`src/rtl/ex_pipe_ctrl_pkg.sv`:
```
// Shared types and encodings for the execute-stage pipeline controller.
// Scoreboard tag layouts, forwarding select codes and controller states live here.
package ex_pipe_ctrl_pkg;

  localparam int REG_W = 3;

  localparam logic [1:0] FWD_REG = 2'b00;
  localparam logic [1:0] FWD_MEM = 2'b01;
  localparam logic [1:0] FWD_WB  = 2'b10;

  typedef enum logic [1:0] {
    ST_RUN    = 2'b00,
    ST_DRAIN  = 2'b01,
    ST_HALTED = 2'b10
  } ctrl_state_e;

  // EX keeps the source specifiers so forwarding can be resolved from registers only.
  typedef struct packed {
    logic             valid;
    logic [REG_W-1:0] rd;
    logic             writes;
    logic             load;
    logic             halt;
    logic [REG_W-1:0] rs;
    logic [REG_W-1:0] rt;
    logic             usesRs;
    logic             usesRt;
  } exTag_t;

  typedef struct packed {
    logic             valid;
    logic [REG_W-1:0] rd;
    logic             writes;
    logic             halt;
  } dstTag_t;

  // The younger producer in MEM wins over the older one in WB.
  function automatic logic [1:0] fwdSel(input logic needed, input logic [REG_W-1:0] src,
                                        input dstTag_t mem, input dstTag_t wb);
    logic [1:0] sel;
    sel = FWD_REG;
    if (needed) begin
      if (mem.valid && mem.writes && (mem.rd == src)) begin
        sel = FWD_MEM;
      end else if (wb.valid && wb.writes && (wb.rd == src)) begin
        sel = FWD_WB;
      end
    end
    return sel;
  endfunction

endpackage

```
`src/rtl/ex_pipe_ctrl_hazard_tag_reg.sv`:
```
// One scoreboard slot: holds its tag while frozen, loads an empty tag on a bubble.
module ex_pipe_ctrl_hazard_tag_reg #(
  parameter int W = 8
) (
  input  logic         clk_i,
  input  logic         rst_i,
  input  logic         en_i,
  input  logic         clr_i,
  input  logic [W-1:0] d_i,
  output logic [W-1:0] q_o
);

  logic [W-1:0] tag_q;

  always_ff @(posedge clk_i) begin
    if (rst_i) begin
      tag_q <= '0;
    end else if (en_i) begin
      tag_q <= clr_i ? '0 : d_i;
    end
  end

  assign q_o = tag_q;

endmodule

```
`src/rtl/ex_pipe_ctrl.sv`:
```
// Execute-stage pipeline controller: forwarding selects, load-use stall,
// branch squash, HALT drain sequencing and saturating stall/flush counters.
module ex_pipe_ctrl
  import ex_pipe_ctrl_pkg::*;
#(
  parameter int CNT_W = 16
) (
  input  logic             clk_i,
  input  logic             rst_i,
  input  logic             idValid_i,
  input  logic [REG_W-1:0] idRs_i,
  input  logic [REG_W-1:0] idRt_i,
  input  logic             idUsesRs_i,
  input  logic             idUsesRt_i,
  input  logic [REG_W-1:0] idRd_i,
  input  logic             idWrites_i,
  input  logic             idLoad_i,
  input  logic             idHalt_i,
  input  logic             pcSrc_i,
  input  logic             memBusy_i,
  output logic [1:0]       fwdASel_o,
  output logic [1:0]       fwdBSel_o,
  output logic             stallIf_o,
  output logic             stallId_o,
  output logic             bubbleEx_o,
  output logic             flushIfId_o,
  output logic             halted_o,
  output logic [CNT_W-1:0] stallCnt_o,
  output logic [CNT_W-1:0] flushCnt_o
);

  exTag_t      exTag_d, exTag_q;
  dstTag_t     memTag_d, memTag_q, wbTag_q;
  ctrl_state_e state_q;
  logic        halted_q;
  logic [CNT_W-1:0] stallCnt_q, flushCnt_q;

  logic advance, running, loadUse, flushEvent, stallEvent, haltIssue;

  always_comb begin
    exTag_d        = '0;
    exTag_d.valid  = idValid_i;
    exTag_d.rd     = idRd_i;
    exTag_d.writes = idWrites_i;
    exTag_d.load   = idLoad_i;
    exTag_d.halt   = idHalt_i;
    exTag_d.rs     = idRs_i;
    exTag_d.rt     = idRt_i;
    exTag_d.usesRs = idUsesRs_i;
    exTag_d.usesRt = idUsesRt_i;
  end

  always_comb begin
    memTag_d        = '0;
    memTag_d.valid  = exTag_q.valid;
    memTag_d.rd     = exTag_q.rd;
    memTag_d.writes = exTag_q.writes;
    memTag_d.halt   = exTag_q.halt;
  end

  assign advance = !memBusy_i;
  assign running = (state_q == ST_RUN);
  assign loadUse = exTag_q.valid && exTag_q.load && exTag_q.writes && idValid_i &&
                   ((idUsesRs_i && (idRs_i == exTag_q.rd)) ||
                    (idUsesRt_i && (idRt_i == exTag_q.rd)));

  assign flushEvent = advance && running && pcSrc_i;
  assign stallEvent = advance && running && !pcSrc_i && loadUse;
  assign haltIssue  = advance && running && !pcSrc_i && !loadUse && idValid_i && idHalt_i;

  // A frozen memory outranks everything; draining/halted keeps the front end shut.
  always_comb begin
    stallIf_o   = 1'b0;
    stallId_o   = 1'b0;
    bubbleEx_o  = 1'b0;
    flushIfId_o = 1'b0;
    if (rst_i) begin
      stallIf_o = 1'b0;
    end else if (memBusy_i) begin
      stallIf_o = 1'b1;
      stallId_o = 1'b1;
    end else if (!running) begin
      stallIf_o  = 1'b1;
      stallId_o  = 1'b1;
      bubbleEx_o = 1'b1;
    end else if (pcSrc_i) begin
      flushIfId_o = 1'b1;
      bubbleEx_o  = 1'b1;
    end else if (loadUse) begin
      stallIf_o  = 1'b1;
      stallId_o  = 1'b1;
      bubbleEx_o = 1'b1;
    end
  end

  ex_pipe_ctrl_hazard_tag_reg #(.W($bits(exTag_t))) u_exTag (
    .clk_i(clk_i), .rst_i(rst_i), .en_i(advance), .clr_i(bubbleEx_o),
    .d_i(exTag_d), .q_o(exTag_q)
  );

  ex_pipe_ctrl_hazard_tag_reg #(.W($bits(dstTag_t))) u_memTag (
    .clk_i(clk_i), .rst_i(rst_i), .en_i(advance), .clr_i(1'b0),
    .d_i(memTag_d), .q_o(memTag_q)
  );

  ex_pipe_ctrl_hazard_tag_reg #(.W($bits(dstTag_t))) u_wbTag (
    .clk_i(clk_i), .rst_i(rst_i), .en_i(advance), .clr_i(1'b0),
    .d_i(memTag_q), .q_o(wbTag_q)
  );

  assign fwdASel_o = fwdSel(exTag_q.valid && exTag_q.usesRs, exTag_q.rs, memTag_q, wbTag_q);
  assign fwdBSel_o = fwdSel(exTag_q.valid && exTag_q.usesRt, exTag_q.rt, memTag_q, wbTag_q);

  // HALT retires when its tag leaves WB on an advancing edge.
  always_ff @(posedge clk_i) begin
    if (rst_i) begin
      state_q  <= ST_RUN;
      halted_q <= 1'b0;
    end else if (advance) begin
      case (state_q)
        ST_RUN: begin
          if (haltIssue) state_q <= ST_DRAIN;
        end
        ST_DRAIN: begin
          if (wbTag_q.valid && wbTag_q.halt) begin
            state_q  <= ST_HALTED;
            halted_q <= 1'b1;
          end
        end
        ST_HALTED: begin
          halted_q <= 1'b1;
        end
        default: begin
          state_q  <= ST_RUN;
          halted_q <= 1'b0;
        end
      endcase
    end
  end

  always_ff @(posedge clk_i) begin
    if (rst_i) begin
      stallCnt_q <= '0;
      flushCnt_q <= '0;
    end else begin
      if (stallEvent && (stallCnt_q != '1)) stallCnt_q <= stallCnt_q + CNT_W'(1);
      if (flushEvent && (flushCnt_q != '1)) flushCnt_q <= flushCnt_q + CNT_W'(1);
    end
  end

  assign halted_o   = halted_q;
  assign stallCnt_o = stallCnt_q;
  assign flushCnt_o = flushCnt_q;

endmodule
```
`config.mk`:
```
export PLATFORM = ihp-sg13g2
export DESIGN_NAME = ex_pipe_ctrl
export DESIGN_NICKNAME = d
export VERILOG_FILES = /design/src/rtl/ex_pipe_ctrl_pkg.sv /design/src/rtl/ex_pipe_ctrl_hazard_tag_reg.sv /design/src/rtl/ex_pipe_ctrl.sv
export SDC_FILE = /design/constraint.sdc
export NUM_CORES = 1
export LEC_CHECK = 0
export ABC_AREA = 1
export BUFFER_PORTS_ARGS = -buffer_cell sg13g2_buf_2
export CAP_MARGIN = 20
export CORE_ASPECT_RATIO = 1.2
export CORE_MARGIN = 24
export CORE_UTILIZATION = 51
export DETAILED_ROUTE_END_ITERATION = 7
export GPL_TIMING_DRIVEN = 0
export MAX_ROUTING_LAYER = Metal4
export PLACE_DENSITY = 0.79
export SLEW_MARGIN = 20
export SYNTH_ARGS = -nofsm -noshare
export SYNTH_HDL_FRONTEND = slang
export SYNTH_SLANG_ARGS = --single-unit
```
`constraint.sdc`:
```
create_clock -name clk_i -period 1.7 [get_ports clk_i]
set_input_delay 0.255 -clock clk_i [delete_from_list [all_inputs] [get_ports clk_i]]
set_output_delay 0.255 -clock clk_i [all_outputs]
set_load 0.02 [all_outputs]
```
==> flow_results.org, run 1 <==
** Final layout
- The filler cells instantiated in the layout total 539.
- From synthesis to final layout, the design area changed by 38.02%.
- Final Util :: 72.83%
- Fraction of final layout cells sized beyond drive strength 1 :: 24.88%
- 0 antenna diodes ended up in the layout.
- Final-stage net count :: 657

** Global routing
- Antenna violations before repair :: 0
- GRT Resource Usage Total :: 10.50%
- Largest net degree at the start of global routing :: 17
- First-pass GRT wire length :: 21,180 microns
- Number of global-route vias before repair :: 3,345
- Congestion Overflow GR :: 0

** Place
- Gp weighted congestion :: 0.6197
- Worst setup slack before clock tree synthesis :: -813.3 ps
- Placed wire-length estimate :: 9698 microns
- During placement, the flow inserted port buffers numbering 58.

** Critical path
- Data arrives at the worst endpoint at 1900 ps.
- Cell family contributing the most delay on the critical path :: simple AND/OR/NAND/NOR gates
- STA puts the critical path data required time at 1900 ps.
- In this run the critical register-to-register path is launched from stallCnt_o[1]$_SDFFE_PP0P_.
- CP max stage delay :: 190 ps
- Walking the worst path, the cells encountered are nand2_2 -> nor3_2 -> nand4_1 -> buf_2 -> nor3_2 -> nand4_1 -> nor3_2 -> buf_2 -> nand3_1 -> nand2_2 -> buf_8 -> buf_16 -> nand2_2 -> a21oi_2.
- The worst setup path is of the reg2reg kind.
- The worst setup path is captured at a flop.
- Across all register-to-register paths, the minimum setup slack is 8 ps.
- Highest net fanout along the worst path :: 8
- On the critical path, the stage with the largest delay is an instance of dfrbpq_2.
- The worst register-to-register path ends at stallCnt_o[12]$_SDFFE_PP0P_.
- The critical path contains buffers and inverters numbering 4 combined.
- Measured in cells, the most critical reg-to-reg path has a length of 14.
- STA classifies the critical path startpoint as a flop.

** Route
- After detailed routing, the number of vias per cell comes to 5.338.
- The first routing iteration left 280 violations.
- Detailed routing placed a total of 5336 microns of wire on Metal3.
- For this run, the detailed router's first-pass iteration total came to 5.
- For this block, the routed nets add up to 14,070 microns of wire.
- Number of nets still failing antenna checks after routing :: 0
- In the final routing, the length of wire on Metal2 measures 7903 microns.
- The routed layout has 3,475 vias.
- After detailed routing, the number of remaining DRC violations is 0.
- Summed over all nets, wire length on Metal4 after detailed routing comes to 834 microns.
- After detailed routing, the average wire length per cell comes to 21.62 microns.

** STA
- Final critical-path share of the clock period :: 99.51%
- Number of max-fanout violations in the final report :: 1
- Setup violations remaining at the end of the flow were counted as 0.
- Maximum operating frequency :: 591.2 MHz
- Measured against its own limit, the worst slew margin works out to 89.75%.
- The total count of max-transition violations in the final report is 0.
- Setup skew after layout :: 4.215 ps
- Tightest Pin Transition :: 257.0 ps
- Number of hold violations in the final report :: 0
- Post-layout minimum cycle time :: 1692 ps
- Once routing completed, OpenROAD measured the worst setup slack at 8.411 ps.
- Setup repair after global routing could not meet its margin everywhere.

** Min path
- Along the worst hold path, the cell count comes to 3.
- Start point of the worst hold path :: idRd_i[0]
- The min-delay analysis places its worst path in the category in2reg.
- The worst hold path terminates at u_exTag.q_o[11]$_SDFFE_PP0N_.

** Synthesis
- Sequential fraction of the synthesis area :: 48.73%
- Seq cells post-synth :: 62
- Synth area leaders :: dfrbpq_1 49%, nand2_1 10%, a21oi_1 6.3%, xnor2_1 4.9%, nand3_1 3.3%
- In this run, distinct cell masters in the synthesized netlist total 30.
- Synthesis produced a netlist whose cell count is 415.
- Yosys Warn Count :: 1
- Yosys top cell area share :: 48.73%
- After synthesis the cells add up to 6232 sq um.
- Area leader, netlist :: dfrbpq_1
- Average size of a mapped cell :: 15.02 sq um

** Status
- Failing checks :: fanout limit
- Run status :: finished, violations left

** Clocking
- The clock passes through at most 2 buffers.
- Num CTS Buffers :: 17
- Clock Sink Count :: 62
- Clock transition at the registers of the reported paths :: 30 ps
- At the later pin of the worst-skew pair, clock insertion delay measures 330 ps.
- In this run the number of H-tree levels came out at 4.
- Root buffer cell :: buf_4
- TritonCTS built the clock tree.

** Pwr
- Switching share of power :: 16.50%
- The clock network accounts for 35.7% of the total power.
- The internal power of the cells totals 0.002884 W.
- Switching power :: 0.0005700 W
- LEAKAGE :: 253.4 nW
- VDD sags by at most 2930 uV.
- Power density of the placed cells :: 401.6 nW/um^2
- Portion of total power attributed to combinational logic :: 5.2%
- Sequential cell fraction of total power :: 59.1%

** Floorplan
- The design received a total of 0 well taps at floorplan.
- The initial utilization of the core area, before any placement, comes to 52.76%.
- Die Footprint :: 25,180 sq um
- The floorplan step defined a core boundary enclosing 11,810 sq um.
- For this design the top-level I/O count stands at 60.
- Placement row count :: 31
- Die boundary width :: 148.9 microns
- In this run the vertical extent of the chip is 169.1 microns.

** Job
- Max-cap violations in this run came to 0.
layout by cell type, fill, tap and decap left out:
master and count:
a21o_1 1, a21oi_1 41, a21oi_2 6, a221oi_1 2, a22oi_1 1, and2_1 1, and3_1 4, buf_1 94
buf_16 2, buf_2 68, buf_4 5, buf_8 21, dfrbpq_1 51, dfrbpq_2 11, inv_1 32, inv_2 5
inv_4 2, nand2_1 81, nand2_2 23, nand2b_1 3, nand2b_2 1, nand3_1 23, nand4_1 8, nor2_1 17
nor2_2 4, nor2b_1 7, nor2b_2 7, nor3_1 5, nor3_2 7, nor4_1 4, o21ai_1 21, or2_1 1
tiehi 62, xnor2_1 21, xor2_1 9
state kept, by name (all words and copies together), names as in the netlist:
register and flops:
flushCnt_o 16, halted_o 1, u_memTag.q_o 6, stallCnt_o 16, state_q 2, u_exTag.q_o 15
u_wbTag.q_o 6
per-stage QoR:
| stage | instance area [sq um] | TNS [ps] | hold WS, ps | std cells | total power (W) |
|---|---|---|---|---|---|
| after detailed placement | 7357 | -11700 | 294.2 | 552 | 0.002220 |
| after global placement | 7227 | -7016 | 289.1 | 534 | 0.002209 |
| after CTS | 8286 | 0 | 81.61 | 632 | 0.003458 |
| after floorplan | 6701 | -1504 | 274.1 | 476 | 0.002157 |
| after global routing | 8602 | -1942 | 77.21 | 651 | 0.003559 |
| final | 8602 | 0 | 97.00 | 651 | 0.003455 |
cells in the mapped netlist (all sizes together):
| library cell | n |
|---|---|
| a21o | 1 |
| a21oi | 47 |
| a221oi | 2 |
| a22oi | 1 |
| and2 | 1 |
| and3 | 4 |
| buf | 17 |
| dfrbpq | 62 |
| inv | 37 |
| nand2 | 104 |
| nand2b | 4 |
| nand3 | 23 |
| nand4 | 8 |
| nor2 | 21 |
| nor2b | 14 |
| nor3 | 12 |
| nor4 | 4 |
| o21ai | 21 |
| or2 | 1 |
| tiehi | 1 |
| xnor2 | 21 |
| xor2 | 9 |
cells by family after synthesis:
logic type,after synthesis,share of synthesized area (%)
and+or+nand+nor,196,27.31
AOI/OAI and AO/OA,72,11.09
DFF,62,48.73
buffers and inverters,54,5.764
xor gates and xnor gates,30,6.987
other,1,0.1164
power groups by stage:
stage	Clock, W	Combinational, W	Sequential (W)
6_report	0.00123	0.000180	0.00204
5_1_grt	0.00132	0.000202	0.00204
4_1_cts	0.00125	0.000168	0.00204
3_5_place_dp	0	0.000164	0.00206
3_3_place_gp	0	0.000154	0.00206
2_1_floorplan	0	0.000103	0.00205
worst reg2reg max path: stages, from the launching register on:
cell and delay (ps):
dfrbpq_2 190, nand2_2 60, nor3_2 90, nand4_1 100
buf_2 110, nor3_2 120, nand4_1 170, nor3_2 140
buf_2 110, nand3_1 130, nand2_2 70, buf_8 80
buf_16 70, nand2_2 50, a21oi_2 70
worst max path at each step:
stage	from	endpoint	cells after the start
6_report	stallCnt_o[1]$_SDFFE_PP0P_	stallCnt_o[12]$_SDFFE_PP0P_	14
5_1_grt	stallCnt_o[0]$_SDFFE_PP0P_	stallCnt_o[12]$_SDFFE_PP0P_	14
3_5_place_dp	stallCnt_o[0]$_SDFFE_PP0P_	stallCnt_o[11]$_SDFFE_PP0P_	12
2_1_floorplan	stallCnt_o[0]$_SDFFE_PP0P_	stallCnt_o[10]$_SDFFE_PP0P_	11
3_3_place_gp	stallCnt_o[0]$_SDFFE_PP0P_	stallCnt_o[10]$_SDFFE_PP0P_	11
4_1_cts	u_exTag.q_o[12]$_SDFFE_PP0N_	stallIf_o	9
metal layers:
metal | vias to the layer above | track usage [%] | part of all wire, %
Metal1 | 1809 | - | -
Metal2 | 1491 | 20.93 | 56
Metal3 | 175 | 10.44 | 38
Metal4 | 0 | 0.1452 | 5.9
Metal5 | - | - | 0
cell type report:
type	count	area [sq um]	area share (%)
sequential	62	3057	35.54
multi-input combinational	298	2905	33.77
timing repair buffer	143	1297	15.08
clock buffer	30	486.3	5.653
tie	62	450.0	5.231
inverter	37	221.4	2.573
buffer	17	174.2	2.025
clock inverter	2	10.89	0.1266
timing repair:
item                                    in CTS  in global routing
endpoints found under the setup margin      34                 33
gates resized for setup                     24                 33
setup buffers                               51                 29
hold buffers                                 0                  0
pin swaps                                   17                 27
hold endpoints to repair                     0                  0
Note: power is estimated with default switching activity, not from simulation.
==> inputs of run 2 (changes only) <==
Settings changed: MAX_ROUTING_LAYER Metal4 to unset.
==> flow_results.org, run 2 (synthesized netlist as in run 1, its figures left out) <==
** Status
- Run status: finished, violations left (unchanged).
- Failing checks: fanout limit (unchanged).

** Critical path
- The critical path launch point type is a flop (unchanged).
- Arrival time at the worst endpoint :: 1890 ps (was 1900 ps)
- Crit path kind :: reg2reg (unchanged)
- The element type at the critical path end was a flop (unchanged).
- Req. time, crit path :: 1910 ps (was 1900 ps)
- Highest net fanout along the worst path :: 8 (unchanged)

** Place
- Worst setup slack before clock tree synthesis :: -813.3 ps (unchanged)
- The number of input and output port buffers inserted came to 58 (unchanged).
- The HPWL reported at the end of detailed placement was 9698 microns (unchanged).
- The placer's final routability congestion estimate is 0.5154 (was 0.6197).

** Pwr
- Worst IR Drop VDD :: 2942 uV (was 2930 uV)
- Power density of the placed cells :: 400.7 nW/um^2 (was 401.6 nW/um^2)
- The reported leakage power came to 252.2 nW (was 253.4 nW).

** Floorplan
- Die boundary width :: 148.9 microns (unchanged)
- The count of pins on the block boundary came to 60 (unchanged).
- The die footprint came to 25,180 sq um (unchanged).
- Core region area :: 11,810 sq um (unchanged)
- The count of standard-cell rows came to 31 (unchanged).
- The total number of tap cells was 0 (unchanged).
- Die Span Y :: 169.1 microns (unchanged)
- Starting Density :: 52.76% (unchanged)

** Global routing
- The remaining global-route overflow is 0 (unchanged).
- The overall routing resource usage is 7.592% (was 10.50%).
- The pin count of the biggest net entering global routing came to 17 (unchanged).
- First-pass GRT wire length :: 21,110 microns (was 21,180 microns)
- Number of global-route vias before repair :: 3,331 (was 3,345)
- The initial antenna violation count is 0 (unchanged).

** STA
- The total count of max-transition violations in the final report came to 0 (unchanged).
- Final critical-path share of the clock period :: 98.80% (was 99.51%)
- The final number of hold-violating endpoints was 0 (unchanged).
- The worst slew margin relative to its limit was 89.68% (was 89.75%).
- Tightest Pin Transition :: 258.7 ps (was 257.0 ps)
- RSZ-0062 raised after global routing: true (unchanged).
- The largest clock skew in the final design came to 4.742 ps (was 4.215 ps).
- Number of max-fanout violations in the final report :: 1 (unchanged)
- The minimum clock period after layout came to 1680 ps (was 1692 ps).
- Final setup violation count :: 0 (unchanged)
- The final critical-path setup slack was 20.41 ps (was 8.411 ps).
- The setup total negative slack was 0 ps (unchanged).
- The upper clock frequency limit is 595.4 MHz (was 591.2 MHz).

** Route
- Total number of vias :: 3,507 (was 3,475)
- Number of nets still failing antenna checks after routing :: 0 (unchanged)
- The first-pass iteration count of the detailed router came to 5 (unchanged).
- Number of remaining DRC errors :: 0 (unchanged)
- The routed length per placed instance was 21.71 microns (was 21.62 microns).
- The total wire length after detailed routing came to 14,180 microns (was 14,070 microns).
- The DRC marker count from the first detailed-route iteration was 356 (was 280).
- Drt via density :: 5.371 (was 5.338)

** Final layout
- N_diodes :: 0 (unchanged)
- Area grow syn2layout :: 38.43% (was 38.02%)
- Fraction of final layout cells sized beyond drive strength 1 :: 25.57% (was 24.88%)
- The filler cell count in the final layout is 539 (unchanged).
- Commonest cells after routing, fill and taps aside :: 95 x buf_1, 77 x nand2_1, 70 x buf_2, 62 x tiehi, 51 x dfrbpq_1 (was 94 x buf_1, 81 x nand2_1, 68 x buf_2, 62 x tiehi, 51 x dfrbpq_1)
- Most common library cell in the layout ignoring fill and taps :: buf_1 (unchanged)
- Final-stage net count :: 659 (was 657)

** Clocking
- The clock tree root buffer cell is buf_4 (unchanged).
- The H-tree level count came to 4 (unchanged).
- Number of buffers between clock root and the deepest sink :: 2 (unchanged)
- Num CTS Buffers :: 17 (unchanged)
- The clock latency on the worst-skew pair was 340 ps (was 330 ps).
- The CTS tree is done (unchanged).
- The count of clock tree sinks came to 62 (unchanged).
- The clock transition at the register clock pins on the worst setup and hold paths after CTS is 30 ps (about the same).

** Min path
- The classification of the worst-slack hold path is in2reg (unchanged).

** Job
- The number of maximum-capacitance constraint violations is 0 (unchanged).
## run 2: power breakdown
group | internal [W] | switching, W
sequential | 0.00202 | 0.0000206
clock | 0.000798 | 0.000438
combinational | 0.0000681 | 0.000113
total | 0.00288 | 0.000572
## run 2: worst paths after layout
path                                 from                           end  slack (ps)  depth (start not counted)
max reg2reg    stallCnt_o[2]$_SDFFE_PP0P_    stallCnt_o[8]$_SDFFE_PP0P_          20                         15
min reg2reg  u_memTag.q_o[0]$_SDFFE_PP0N_  u_memTag.q_o[0]$_SDFFE_PP0N_         300                          2
max            stallCnt_o[2]$_SDFFE_PP0P_    stallCnt_o[8]$_SDFFE_PP0P_          20                         15
min                             idRd_i[0]  u_exTag.q_o[11]$_SDFFE_PP0N_          90                          3
## run 2: timing repair
action	in CTS	in global routing
resized for setup	24	37
hold buffers	0	0
pin swaps	17	27
setup buffers	51	31
endpoints found under the hold margin	0	0
setup endpoints to repair	34	33
## run 2: routing by layer
layer	track usage [%]	vias to the layer above	routed length, microns
Metal1	-	1812	-
Metal2	21.16	1505	7819
Metal3	10.23	188	5273
Metal4	0.1996	2	1075
Metal5	0	-	7
## run 2: critical path, stage by stage (launching register included)
cell and delay, ps:
dfrbpq_2 200, inv_4 40, nor3_2 110, nand4_1 100, buf_2 110, nor3_2 120, nand4_1 170, nor3_2 140
buf_2 110, buf_2 80, nand2_2 50, nand2_2 50, nand2_2 60, buf_8 90, nand2_1 30, nor2b_2 90
## run 2: area by class of cell
cell class | count | area, sq um | area share (%)
Inverter | 37 | 221.4 | 2.566
Sequential cell | 62 | 3057 | 35.44
Clock buffer | 30 | 486.3 | 5.636
Multi-Input combinational cell | 298 | 2919 | 33.84
Timing Repair Buffer | 145 | 1308 | 15.16
Buffer | 17 | 174.2 | 2.019
Clock inverter | 2 | 10.89 | 0.1262
Tie cell | 62 | 450.0 | 5.216
## run 2: per-stage QoR
| step | area, sq um | hold WS, ps | power [W] | cells | util (%) |
|---|---|---|---|---|---|
| 2_1_floorplan | 6701 | 274.1 | 0.002157 | 476 | - |
| 3_3_place_gp | 7227 | 289.1 | 0.002209 | 534 | 61.18 |
| 3_5_place_dp | 7357 | 294.2 | 0.002220 | 552 | 62.29 |
| 4_1_cts | 8286 | 81.61 | 0.003458 | 632 | 70.15 |
| 5_1_grt | 8627 | 75.91 | 0.003561 | 653 | 73.04 |
| 6_report | 8627 | 94.68 | 0.003457 | 653 | 73.04 |
==> inputs of run 3 (changes only) <==
Settings changed: CORE_MARGIN 24 to 25, HOLD_SLACK_MARGIN set to 0.02, PLACE_DENSITY 0.79 to 0.77.
==> flow_results.org, run 3 (synthesized netlist as in run 1, its figures left out) <==
** Status
- Run status :: finished, violations left (unchanged)
- Failing checks :: fanout limit, setup timing (was fanout limit)

** Global routing
- The wire length of the first global-routing pass came to 22,170 microns (was 21,110 microns).
- Congestion Overflow GR :: 0 (unchanged)
- Number of global-route vias before repair :: 3,480 (was 3,331)
- GRT Resource Usage Total :: 7.846% (was 7.592%)
- Largest net degree at the start of global routing :: 17 (unchanged)
- Antenna violations before repair :: 0 (unchanged)

** Place
- The number of input and output port buffers inserted was 58 (unchanged).
- Placed wire-length estimate :: 10,230 microns (was 9698 microns)
- Number of placed instances with taps included :: 552 (unchanged)
- Gp weighted congestion :: 0.4729 (was 0.5154)

** Final layout
- The share of cells above drive strength 1 was 27.23% (was 25.57%).
- Number of fillers in the final layout :: 545 (was 539)
- Final-stage net count :: 656 (was 659)
- Area grow syn2layout :: 39.80% (was 38.43%)
- Commonest cells after routing, fill and taps aside: 94 x buf_1, 70 x nand2_1, 63 x buf_2, 62 x tiehi, 52 x dfrbpq_1 (was 95 x buf_1, 77 x nand2_1, 70 x buf_2, 62 x tiehi, 51 x dfrbpq_1).
- The number of standard cells in the final layout excluding fillers was 650 (was 653).
- The leading cell type in the layout, fill and taps excluded was buf_1 (unchanged).
- Area of combinational cells with multiple inputs :: 2976 sq um (was 2919 sq um)
- The area occupied by registers came to 3055 sq um (was 3057 sq um).
- N_diodes :: 0 (unchanged)

** STA
- The upper clock frequency limit is 556.7 MHz (was 595.4 MHz).
- RSZ-0062 raised after global routing :: true (unchanged)
- The worst hold margin is 109.3 ps (was 94.68 ps).
- Number of hold violations in the final report :: 0 (unchanged)
- The worst slew margin relative to its limit is 88.46% (was 89.68%).
- Setup skew after layout :: 7.113 ps (was 4.742 ps)
- The total count of max-transition violations in the final report is 0 (unchanged).
- The minimum clock period after layout is 1796 ps (was 1680 ps).
- The setup total negative slack is -781.6 ps (was 0 ps).
- The max-fanout violation count is 1 (unchanged).
- Min setup slack post-route :: -96.38 ps (was 20.41 ps)
- The slew at the pin with the worst max-slew slack is 289.3 ps (was 258.7 ps).
- Final critical-path share of the clock period :: 105.7% (was 98.80%)
- The number of setup violations in the final report was 14 (was 0).

** Floorplan
- The total number of tap cells came to 0 (unchanged).
- Starting Density :: 53.02% (was 52.76%)
- The count of standard-cell rows is 31 (unchanged).
- The count of pins on the block boundary came to 60 (unchanged).
- Die Footprint :: 25,820 sq um (was 25,180 sq um)
- Core region area :: 11,760 sq um (was 11,810 sq um)
- Die Span Y :: 171.1 microns (was 169.1 microns)
- The die boundary width came to 150.9 microns (was 148.9 microns).

** Clocking
- Insertion delay of the later-clocked pin in the worst-skew pair :: 330 ps (was 340 ps)
- The number of buffers created by CTS was 17 (unchanged).
- Clock Sink Count :: 62 (unchanged)
- The clock tree root buffer cell is buf_4 (unchanged).
- The H-tree level count was 4 (unchanged).
- The clock transition at the register clock pins on the worst setup and hold paths after CTS came to 30 ps (about the same).
- Number of buffers between clock root and the deepest sink :: 2 (unchanged)
- CTS tree :: done (unchanged)

** Route
- The total via count after detailed routing is 3,587 (was 3,507).
- Number of remaining DRC errors :: 0 (unchanged)
- The routed length per placed instance was 23.22 microns (was 21.71 microns).
- Number of iterations in the first detailed-routing pass :: 4 (was 5)
- Violation count after the first detailed-route iteration :: 278 (was 356)
- Drt via density :: 5.518 (was 5.371)
- The remaining antenna violation count after routing is 0 (unchanged).
- Routed wire length :: 15,090 microns (was 14,180 microns)

** Critical path
- Cells along the critical path: nand2_2 -> nor3_2 -> nand4_1 -> nor3_2 -> buf_1 -> buf_1 -> buf_1 -> buf_1 -> buf_1 -> buf_1 -> inv_2 -> nor2_2 -> nand2_2 -> xnor2_1 -> nand3_1 -> a21oi_2 (was inv_4 -> nor3_2 -> nand4_1 -> buf_2 -> nor3_2 -> nand4_1 -> nor3_2 -> buf_2 -> buf_2 -> nand2_2 -> nand2_2 -> nand2_2 -> buf_8 -> nand2_1 -> nor2b_2).
- Highest net fanout along the worst path :: 3 (was 8)
- Critical path endpoint category :: flop (unchanged)
- Dominant cell type by count on the critical path :: buf_1
- The critical path's largest stage delay is 200 ps (about the same).
- The worst endpoint required time was 1910 ps (about the same).
- The critical path launch point type is a flop (unchanged).
- The path type of the worst setup path is reg2reg (unchanged).
- Arrival time at the worst endpoint :: 2000 ps (was 1890 ps)
- The highest-delay cell along the critical path was dfrbpq_2 (unchanged).
- The cell class contributing the biggest share of worst-path delay is simple AND/OR/NAND/NOR gates (unchanged).
- Buffers & Inverters on Critical Path :: 7 (was 5)

** Pwr
- LEAKAGE :: 248.4 nW (was 252.2 nW)
- The largest vdd supply drop came to 7291 uV (was 2942 uV).
- Power density of the placed cells :: 398.9 nW/um^2 (was 400.7 nW/um^2)

** Job
- Maximum Capacitance Violations :: 0 (unchanged)

** Min path
- Path type of the worst min-delay path :: in2reg (unchanged)
[run 3: timing repair]
item	4_1_cts	5_1_grt
gates cloned	0	0
pin swaps	22	25
endpoints found under the setup margin	34	34
hold buffers	0	0
resized for setup	38	34
setup buffers	82	19
[run 3: metal layers]
metal	vias to the layer above	GRT usage [%]	wire (microns)	part of all wire (%)
Metal2	1600	21.29	8483	56
Metal3	183	11.02	5576	37
Metal4	2	0.2494	1011	6.7
Metal5	-	0	18	0.12
Metal1	1802	-	-	-
[run 3: per-stage QoR]
step	area, sq um	utilization [%]	setup WS [ps]	total power, W
2_1_floorplan	6701	-	-141.7	0.002157
3_3_place_gp	7227	61.48	-424.5	0.002211
3_5_place_dp	7357	62.59	-772.9	0.002224
4_1_cts	8404	71.49	-39.72	0.003471
5_1_grt	8713	74.12	-252.2	0.003582
6_report	8713	74.12	-96.38	0.003476
[run 3: power breakdown]
part / switching (W) / total [W] / internal [W]
Combinational: 0.000121 / 0.000192 / 0.0000709
Clock: 0.000446 / 0.00124 / 0.000797
Sequential: 0.0000214 / 0.00204 / 0.00202
[run 3: area by class of cell]
class / instances / area share, %
Sequential cell: 62 / 35.07
Multi-Input combinational cell: 298 / 34.15
Inverter: 37 / 2.457
Clock inverter: 2 / 0.1249
Buffer: 17 / 2.020
Timing Repair Buffer: 142 / 15.43
Tie cell: 62 / 5.165
Clock buffer: 30 / 5.581
[run 3: worst min-delay path: cells and delay by family]
| family | cells | cell delay [ps] |
|---|---|---|
| simple gates | 1 | 40 |
| compound gates | 1 | 50 |
| buf+inv | 1 | 60 |
[run 3: worst paths after layout]
check / startpoint / endpoint / slack [ps] / depth (start not counted)
worst min-delay path: idRd_i[2] / u_exTag.q_o[13]$_SDFFE_PP0N_ / 110 / 3
worst min register to register: halted_o$_SDFFE_PP0P_ / halted_o$_SDFFE_PP0P_ / 300 / 2
worst max-delay path: flushCnt_o[0]$_SDFFE_PP0P_ / flushCnt_o[11]$_SDFFE_PP0P_ / -100 / 16
worst max register to register: flushCnt_o[0]$_SDFFE_PP0P_ / flushCnt_o[11]$_SDFFE_PP0P_ / -100 / 16
